`config.mk`:
```
export PLATFORM = asap7
export DESIGN_NAME = stall_controller
export DESIGN_NICKNAME = d
export VERILOG_FILES = /design/src/rtl/stall_controller_pkg.sv /design/src/rtl/stall_controller_sat_counter.sv /design/src/rtl/stall_controller.sv
export SDC_FILE = /design/constraint.sdc
export NUM_CORES = 1
export LEC_CHECK = 0
export ABC_AREA = 0
export BUFFER_PORTS_ARGS = -buffer_cell BUFx4_ASAP7_75t_R
export CORE_UTILIZATION = 55
export CORNER = TC
export DETAILED_ROUTE_END_ITERATION = 8
export PLACE_DENSITY = 0.8
export SLEW_MARGIN = 20
export SYNTH_ARGS = -nofsm -noshare
export SYNTH_HDL_FRONTEND = slang
export SYNTH_SLANG_ARGS = --single-unit
```
`constraint.sdc`:
```
# times in ps, capacitances in fF
create_clock -name clk -period 390 [get_ports clk]
set_clock_uncertainty 20 [all_clocks]
set_input_delay 19.5 -clock clk [delete_from_list [all_inputs] [get_ports clk]]
set_output_delay 19.5 -clock clk [all_outputs]
set_load 1 [all_outputs]
```
`src/rtl/stall_controller_pkg.sv`:
```
// Shared encodings for the pipeline stall controller: FSM states, control-word
// bit positions and the priority decode used to drive the pipeline registers.
package stall_controller_pkg;

  typedef enum logic [1:0] {
    RUN     = 2'd0,
    ID_HOLD = 2'd1,
    EX_HOLD = 2'd2,
    HUNG    = 2'd3
  } state_e;

  localparam int unsigned CTRL_W         = 6;
  localparam int unsigned CTRL_PCWRITE   = 5;
  localparam int unsigned CTRL_IFIDWRITE = 4;
  localparam int unsigned CTRL_IFIDFLUSH = 3;
  localparam int unsigned CTRL_IDEXWRITE = 2;
  localparam int unsigned CTRL_IDEXBUB   = 1;
  localparam int unsigned CTRL_EXMEMBUB  = 0;

  // Priority: HUNG > EXStall > IDStall > BranchTaken/Jump > none.
  function automatic logic [CTRL_W-1:0] ctrl_decode(
    input state_e st,
    input logic   ex_stall,
    input logic   id_stall,
    input logic   redirect
  );
    logic [CTRL_W-1:0] c;
    c = '0;
    if (st == HUNG) begin
      c = '0;
    end else if (ex_stall) begin
      c[CTRL_EXMEMBUB] = 1'b1;
    end else if (id_stall) begin
      c[CTRL_IDEXWRITE] = 1'b1;
      c[CTRL_IDEXBUB]   = 1'b1;
    end else begin
      c[CTRL_PCWRITE]   = 1'b1;
      c[CTRL_IFIDWRITE] = 1'b1;
      c[CTRL_IDEXWRITE] = 1'b1;
      c[CTRL_IFIDFLUSH] = redirect;
    end
    return c;
  endfunction

endpackage

```
`src/rtl/stall_controller_sat_counter.sv`:
```
// Saturating up-counter with asynchronous active-high reset; holds at all-ones.
module sat_counter #(
  parameter int unsigned WIDTH = 16
) (
  input  logic             clk,
  input  logic             reset,
  input  logic             inc,
  output logic [WIDTH-1:0] count
);

  logic [WIDTH-1:0] count_q;
  logic [WIDTH-1:0] count_d;

  always_comb begin
    count_d = count_q;
    if (inc && (count_q != '1)) begin
      count_d = count_q + 1'b1;
    end
  end

  always_ff @(posedge clk or posedge reset) begin
    if (reset) begin
      count_q <= '0;
    end else begin
      count_q <= count_d;
    end
  end

  assign count = count_q;

endmodule

```
`src/rtl/stall_controller.sv`:
```
// Pipeline stall/flush controller: zero-latency control decode, consecutive-stall
// watchdog FSM and saturating stall/flush performance counters.
module stall_controller
  import stall_controller_pkg::*;
#(
  parameter int unsigned CNT_W     = 16,
  parameter int unsigned MAX_STALL = 8,
  parameter int unsigned RUN_W     = 4
) (
  input  logic             clk,
  input  logic             reset,
  input  logic             IDStall,
  input  logic             EXStall,
  input  logic             BranchTaken,
  input  logic             Jump,
  output logic             PCWrite,
  output logic             IFIDWrite,
  output logic             IFIDFlush,
  output logic             IDEXWrite,
  output logic             IDEXBubble,
  output logic             EXMEMBubble,
  output logic             Hung,
  output logic [CNT_W-1:0] StallCount,
  output logic [CNT_W-1:0] FlushCount
);

  state_e            state_q, state_d;
  logic [RUN_W-1:0]  run_q, run_d;
  logic              hung_q, hung_d;
  logic [CTRL_W-1:0] ctrl;
  logic              any_stall;
  logic              stall_inc;

  assign any_stall = IDStall | EXStall;
  assign stall_inc = any_stall && (state_q != HUNG);

  always_comb begin
    ctrl = ctrl_decode(state_q, EXStall, IDStall, BranchTaken | Jump);
  end

  always_comb begin
    state_d = state_q;
    run_d   = run_q;
    hung_d  = hung_q;
    if (state_q != HUNG) begin
      if (any_stall) begin
        // A hold-type switch (EX<->ID) keeps the run going; only idle cycles clear it.
        run_d   = run_q + 1'b1;
        state_d = EXStall ? EX_HOLD : ID_HOLD;
        if (run_q == RUN_W'(MAX_STALL - 1)) begin
          state_d = HUNG;
          hung_d  = 1'b1;
        end
      end else begin
        run_d   = '0;
        state_d = RUN;
      end
    end
  end

  always_ff @(posedge clk or posedge reset) begin
    if (reset) begin
      state_q <= RUN;
      run_q   <= '0;
      hung_q  <= 1'b0;
    end else begin
      state_q <= state_d;
      run_q   <= run_d;
      hung_q  <= hung_d;
    end
  end

  sat_counter #(.WIDTH(CNT_W)) u_stall_cnt (
    .clk   (clk),
    .reset (reset),
    .inc   (stall_inc),
    .count (StallCount)
  );

  sat_counter #(.WIDTH(CNT_W)) u_flush_cnt (
    .clk   (clk),
    .reset (reset),
    .inc   (ctrl[CTRL_IFIDFLUSH]),
    .count (FlushCount)
  );

  assign PCWrite     = ctrl[CTRL_PCWRITE];
  assign IFIDWrite   = ctrl[CTRL_IFIDWRITE];
  assign IFIDFlush   = ctrl[CTRL_IFIDFLUSH];
  assign IDEXWrite   = ctrl[CTRL_IDEXWRITE];
  assign IDEXBubble  = ctrl[CTRL_IDEXBUB];
  assign EXMEMBubble = ctrl[CTRL_EXMEMBUB];
  assign Hung        = hung_q;

endmodule
```
Word level (Yosys, flattened, before mapping)
Index checks and enable logic that the tools add are counted.

Flip-flop bits (word level): 39. Output and inout port bits: 39.

Add/subtract/negate cells: 3. Eq/ne operators: 5. Multiplexer cells: 9. Bitwise gates (word level): 2. Reduce and logical (&&, ||, !) cells: 4.

Operator list (count): $add 16x1->16 const B (2); $ne 16x16->1 const B (2); $mux 2 (3); $mux 6 (1); $mux 5 (1); $add 4x1->4 const B (1); $eq 4x3->1 const B (1); $mux 4 (1); $logic_and 1x1->1 (3); $mux 3 (1); $reduce_and 3->1 (1); $eq 2x2->1 const B (1); $mux 1 (2); $ne 2x2->1 const B (1); $or 1x1->1 (2).

Depth between registers and ports, before layout
Gate-level depths: netlist of the first run.

Word-level depth: 5. Depth in mapped cells: 5.

Hierarchy
From an unflattened synthesis of the first run, not the netlist that was laid out.

Cell total of the unflattened synthesis: 225. Area total of the unflattened synthesis: 32.324 um2.

Modules (own cells, without submodules): sat_counter (instances 2, cells an instance 91, area an instance 13.239 um2); stall_controller (instances 1, cells an instance 43, area an instance 5.847 um2).

Least setup slack after synthesis of the first run
OpenSTA, ideal clock, no wires.

Kind: reg2reg. Start: register u_flush_cnt.count_q[2] (netlist: u_flush_cnt.count[2]). End: register u_flush_cnt.count_q[11] (netlist: u_flush_cnt.count[11]). Setup time: 24.9 ps. Arrival time: 246.6 ps. Data required time: 345.1 ps. Setup slack: 98.5 ps. Cell stages (with the launch flop): 6. Buffers on the path: 1. Clock period less this slack: 291.5 ps. Cells stage by stage: DFFASRHQNx1 OR5x1 OR4x1 BUFx6f OR5x1 XNOR2x1.

Word-level cells in the longest chain between the ends: 2.

Ends and longest elaborated chain: from (decl) (line stall_controller_sat_counter.sv:11) `logic [WIDTH-1:0] count_q;`; from (signal assigned) (line stall_controller_sat_counter.sv:25) `count_q <= count_d;`; branches (longest 2 deep; another with $add 16x1->16).

Several ways; the timed one is not identified. A chain may end at the register's enable or synchronous reset.

Worst setup path in the final report of the first run
Ends and elaborated chain as after synthesis.

==> results of run 1 <==
==> synth_stat cells <==
cell,n,share of area [%]
AND4x1_ASAP7_75t_R,3,1.0
AND3x1_ASAP7_75t_R,4,1.2
AND2x2_ASAP7_75t_R,3,0.87
INVx1_ASAP7_75t_R,40,5.8
OAI22x1_ASAP7_75t_R,1,0.49
OA21x2_ASAP7_75t_R,4,1.4
TIEHIx1_ASAP7_75t_R,1,0.15
BUFx2_ASAP7_75t_R,4,0.97
AO21x1_ASAP7_75t_R,4,1.2
NOR3x1_ASAP7_75t_R,4,2.1
OAI21x1_ASAP7_75t_R,5,1.9
XNOR2x1_ASAP7_75t_R,5,2.9
OR5x1_ASAP7_75t_R,6,2.3
NAND2x1_ASAP7_75t_R,3,0.87
OR3x1_ASAP7_75t_R,10,2.9
OR2x2_ASAP7_75t_R,6,1.7
NOR2x1_ASAP7_75t_R,12,3.5
XNOR2x2_ASAP7_75t_R,20,11
AOI21x1_ASAP7_75t_R,2,0.78
BUFx6f_ASAP7_75t_R,1,0.49
AO32x1_ASAP7_75t_R,1,0.39
DFFASRHQNx1_ASAP7_75t_R,39,49
OR4x1_ASAP7_75t_R,21,7.1
==> routing by layer <==
metal,vias up,share of wire [%],global-route usage [%]
M1,788,-,-
M2,1150,35,15.3
M3,113,53,15.0
M4,32,8.7,2.84
M5,0,3.8,2.53
M6,0,0,0
M7,-,0,0
==> worst min-delay path by stage <==
stage	from	to	slack, ps	cells after the start
after global placement	IDStall	state_q[1]	35	2
after CTS	IDStall	u_stall_cnt.count[0]	4	4
final	reset	state_q[1]	3	4
after floorplan	IDStall	state_q[1]	7	1
after global routing	IDStall	u_stall_cnt.count[0]	4	4
after detailed placement	IDStall	state_q[1]	35	2
==> per-stage QoR <==
step / instances / setup slack, ps / cell area, sq um / util (%)
3_3_place_gp: 331 / 82.2 / 37.4 / 69.9
5_1_grt: 343 / 66.6 / 38.3 / 71.5
4_1_cts: 343 / 76.3 / 38.3 / 71.5
2_1_floorplan: 237 / 98.5 / 31.7 / -
6_report: 343 / 74.1 / 38.3 / 71.5
3_5_place_dp: 331 / 76.5 / 37.4 / 69.9
==> flip-flops by register name, indices dropped and copies added, names as in the netlist <==
register / cells
u_flush_cnt.count: 16
Hung: 1
state_q: 2
u_stall_cnt.count: 16
run_q: 4
==> cells by family (layout without fill, tap and decap cells) <==
family                    Yosys count  after routing  synth area share, %
AOI/OAI and AO/OA                  17             17                 6.11
buffers and inverters              45             97                 7.28
other                               1             39                0.146
xor gates and xnor gates           25             25                 13.6
and+or+nand+nor                    72             72                 23.7
DFF                                39             39                 49.2
==> worst max-delay path, cell delays in order, from the launching register on <==
cell and delay [ps]:
DFFASRHQNx1_ASAP7_75t_R 76, OR5x1_ASAP7_75t_R 55, OR4x1_ASAP7_75t_R 69, OR5x1_ASAP7_75t_R 61
XNOR2x1_ASAP7_75t_R 14
==> final cells by class <==
cell class,count,area (sq um),share of cell area (%)
Timing Repair Buffer,51,5.02,13.1
Inverter,40,1.75,4.57
Sequential cell,39,14.8,38.6
Tap cell,54,1.57,4.11
Clock buffer,6,0.437,1.14
Multi-Input combinational cell,114,13.0,34.0
Tie cell,39,1.71,4.45
==> power by group <==
group          internal, W   total, W  switching, W
combinational     0.000106   0.000180     0.0000735
sequential        0.000151   0.000192     0.0000403
clock            0.0000157  0.0000507     0.0000349
==> flow_summary.ini, run 1 <==
[status]
outcome = complete, no violations

[routing]
remaining_drc_errors = 0
detail_route.wirelength_um = 504
wl_m2_um = 174
detailroute.via_count = 2083
avgRoutedWirePerCell_um = 1.47
drt_first_pass_iters = 4
drtIter0Drc = 26
post_drt_via_cell_ratio = 6.07
final_antenna_net_count = 0
detailroute.wirelength.m3_um = 265
detailroute.wirelength.m4_um = 44

[timing]
setup_violations = 0
grt_setup_unrepaired = no
timing.final.crit_period_ps = 316
hold_viol_final = 0
max-slew-margin-rel_pct = 61.8
period_share_pct = 81.0
report.final.slew_viol_count = 0
fin_tns_setup_ps = 0
whs_ps = 2.94
worst_pin_slew_ps = 122
maxClockFrequency_ghz = 3.17

[worst_setup_path]
path_max_fanout = 10
worstReg2RegStart = u_flush_cnt.count[2]
timing.reg2reg.worst_path_depth = 4
timing.reg2reg.setup_slack_ps = 74
critPathLaunchType = flop
cp.required_ps = 404
cp-endpoint = u_flush_cnt.count[11]
setup.worst_path.end_class = flop
worstPathArrival_ps = 330
critical_path_class = reg2reg
critical_path.startpoint = u_flush_cnt.count[2]
crit-reg2reg-capture = u_flush_cnt.count[11]

[cells_and_area]
antenna_cells_inserted = 0
layout_common_cells = 44 x BUFx4_ASAP7_75t_R, 40 x INVx1_ASAP7_75t_R, 39 x DFFASRHQNx1_ASAP7_75t_R, 39 x TIEHIx1_ASAP7_75t_R, 21 x OR4x1_ASAP7_75t_R
filler_cells_inserted = 292
flow.area_growth_from_synthesis_pct = 27.5
final_net_count = 296
final_layout_size_suffix_gt1_share_pct = 31.1
layout_commonest_cell = BUFx4_ASAP7_75t_R

[grt]
number_of_global_route_vias_before_repair = 1964
grt_max_degree = 40
gr-usage-all-layers_pct = 7.30
gr-total-overflow = 0
grt_pass1_wl_um = 845

[clock_tree]
post_cts_resized = 0
cts_hold_repair.buffers = 6
root_buffer_cell = BUFx2_ASAP7_75t_R
cts_made_buffers = 5
cts_num_sinks = 39
clk_pin_slew_worst_paths_ps = 33
tritoncts = done
clkLatencyLatePin_ps = 52
cts.htree.levels = 2
post-cts-setup-buffers = 0
clockBufferDepth = 2

[die]
placeableCoreArea_sq_um = 53.5
design.die.area_sq_um = 88.2
initial_standard_cell_utilization_of_the_core_pct = 56.1
floorplan.die.width_um = 9.39
die-height_um = 9.39
row_count = 27
pin_count = 45

[placement]
detailedPlacementHpwl_um = 382
place.gp.congestion = 0.556
buffer_ports.inserted = 44

[logic_synthesis]
synthDistinctLibCells = 23
post_synth.cell_area_avg_sq_um = 0.151
synth-seq-cells = 39
yosys_warnings = 1
mappedNetlistArea_sq_um = 30.0
synth_sequential_area_ratio_pct = 49.2
netlist_instances = 199

[worst_hold_path]
min_path_type = in2async

[power]
ir_drop_mv = 2.22
pwr_density_cell_nw_per_um2 = 11000
post-layout-total-power_w = 0.000422
leakagePower_nw = 27.3

[run]
cap_viol_max_count = 0
Power figures use the tool's default switching activity.
==> inputs of run 2 (changes only) <==
==> constraint.sdc (replaced) <==
# times in ps, capacitances in fF
create_clock -name clk -period 305 [get_ports clk]
set_clock_uncertainty 20 [all_clocks]
set_input_delay 15.25 -clock clk [delete_from_list [all_inputs] [get_ports clk]]
set_output_delay 15.25 -clock clk [all_outputs]
set_load 1 [all_outputs]
==> flow_summary.ini, run 2 (synthesis results as in run 1) <==
[worst_setup_path]
critical_path_class = reg2reg
setup.worst_path.end_class = flop
cp.required_ps = 322
worstPathArrival_ps = 316
critPathLaunchType = flop
path_max_fanout = 10

[die]
initial_standard_cell_utilization_of_the_core_pct = 56.1
placeableCoreArea_sq_um = 53.5
die-height_um = 9.39
pin_count = 45
design.die.area_sq_um = 88.2
row_count = 27
floorplan.die.width_um = 9.39

[power]
ir_drop_mv = 3.39
pwr_density_cell_nw_per_um2 = 14900
leakagePower_nw = 29.4

[clock_tree]
clockBufferDepth = 2
clk_pin_slew_worst_paths_ps = 36
clkLatencyLatePin_ps = 55
post-cts-setup-buffers = 0
tritoncts = done
cts_made_buffers = 5
root_buffer_cell = BUFx2_ASAP7_75t_R
cts.htree.levels = 2
cts_num_sinks = 39

[cells_and_area]
final_layout_size_suffix_gt1_share_pct = 35.1
final_cell_area_sq_um = 39.8
stdcell_count = 359
final_net_count = 310
filler_cells_inserted = 288
final-seq-area_sq_um = 14.8
antenna_cells_inserted = 0
layout_common_cells = 44 x BUFx4_ASAP7_75t_R, 40 x INVx1_ASAP7_75t_R, 39 x DFFASRHQNx1_ASAP7_75t_R, 39 x TIEHIx1_ASAP7_75t_R
layout_commonest_cell = BUFx4_ASAP7_75t_R
flow.area_growth_from_synthesis_pct = 32.6
multiInputGateArea_sq_um = 13.0

[grt]
gr-usage-all-layers_pct = 7.78
number_of_global_route_vias_before_repair = 2085
grt_max_degree = 40
grt_pass1_wl_um = 878
gr-total-overflow = 0

[timing]
worst_pin_slew_ps = 114
hold_viol_final = 0
report.final.slew_viol_count = 0
maxClockFrequency_ghz = 3.34
setup_violations = 0
fin_tns_setup_ps = 0
period_share_pct = 98.2
max-slew-margin-rel_pct = 64.4
timing.final.crit_period_ps = 299
grt_setup_unrepaired = no

[routing]
drt_first_pass_iters = 3
post_drt_via_cell_ratio = 5.91
remaining_drc_errors = 0
drtIter0Drc = 41
final_antenna_net_count = 0
detail_route.wirelength_um = 529
avgRoutedWirePerCell_um = 1.47
detailroute.via_count = 2121

[run]
cap_viol_max_count = 0

[placement]
buffer_ports.inserted = 44
placement.cell_area_sq_um = 38.6
detailedPlacementHpwl_um = 413
place.detailed.instances = 344
place.gp.congestion = 0.568

[status]
outcome = complete, no violations

[worst_hold_path]
min_path_type = in2reg
==> run 2: changes by cell type in the layout (fill, tap and decap cells not counted) <==
cell,previous run,this run
INVx3_ASAP7_75t_R,0,1
OR4x1_ASAP7_75t_R,21,20
OR4x2_ASAP7_75t_R,0,1
BUFx3_ASAP7_75t_R,1,14
INVx5_ASAP7_75t_R,0,1
BUFx10_ASAP7_75t_R,0,1
==> run 2: per-layer routing <==
| metal | track usage [%] | routed length [um] | vias to the layer above |
|---|---|---|---|
| M1 | - | - | 819 |
| M2 | 15.7 | 175 | 1154 |
| M3 | 16.6 | 284 | 116 |
| M4 | 2.89 | 49 | 32 |
| M5 | 2.68 | 19 | 0 |
| M6 | 0 | 0 | 0 |
| M7 | 0 | 0 | - |
==> run 2: worst paths after layout <==
path	endpoint	start	slack, ps	cells past startpoint
max	u_flush_cnt.count[11]	u_flush_cnt.count[4]	6	4
min	u_flush_cnt.count[0]	Jump	9	5
max reg2reg	u_flush_cnt.count[11]	u_flush_cnt.count[4]	6	4
min reg2reg	u_flush_cnt.count[15]	u_flush_cnt.count[15]	38	1
max in group asynchronous	u_flush_cnt.count[15]	reset	214	5
min in group asynchronous	run_q[1]	reset	17	5
==> run 2: per-stage QoR <==
stage          power (W)  util, %  setup WS [ps]  hold slack (ps)
3_3_place_gp    0.000507     72.0           6.58             31.5
3_5_place_dp    0.000511     72.0         -0.714             31.9
2_1_floorplan   0.000396        -           13.5             3.15
5_1_grt         0.000617     74.4           1.09             8.93
4_1_cts         0.000597     74.4           7.39             9.75
6_report        0.000594     74.4           5.50             8.97
==> run 2: area by class of cell <==
class / instances / share of cell area, %
Sequential cell: 39 / 37.1
Inverter: 40 / 4.39
Tie cell: 39 / 4.28
Timing Repair Buffer: 65 / 15.6
Tap cell: 54 / 3.95
Clock buffer: 6 / 1.43
Multi-Input combinational cell: 114 / 32.8
Clock inverter: 2 / 0.439
==> run 2: what timing repair did <==
item | in CTS | in global routing
hold buffers | 7 | 0
endpoints found under the setup margin | 1 | 0
gates resized for setup | 1 | 0
endpoints found under the hold margin | 43 | 0
==> run 2: critical path: stages, from the launching register on <==
cell	delay (ps)
DFFASRHQNx1_ASAP7_75t_R	68
OR5x1_ASAP7_75t_R	55
OR4x2_ASAP7_75t_R	66
OR5x1_ASAP7_75t_R	57
XNOR2x1_ASAP7_75t_R	14
==> run 2: power by group <==
group	switching (W)	total [W]	internal [W]
clock	0.0000529	0.0000868	0.0000339
sequential	0.0000341	0.000227	0.000193
combinational	0.000118	0.000280	0.000162
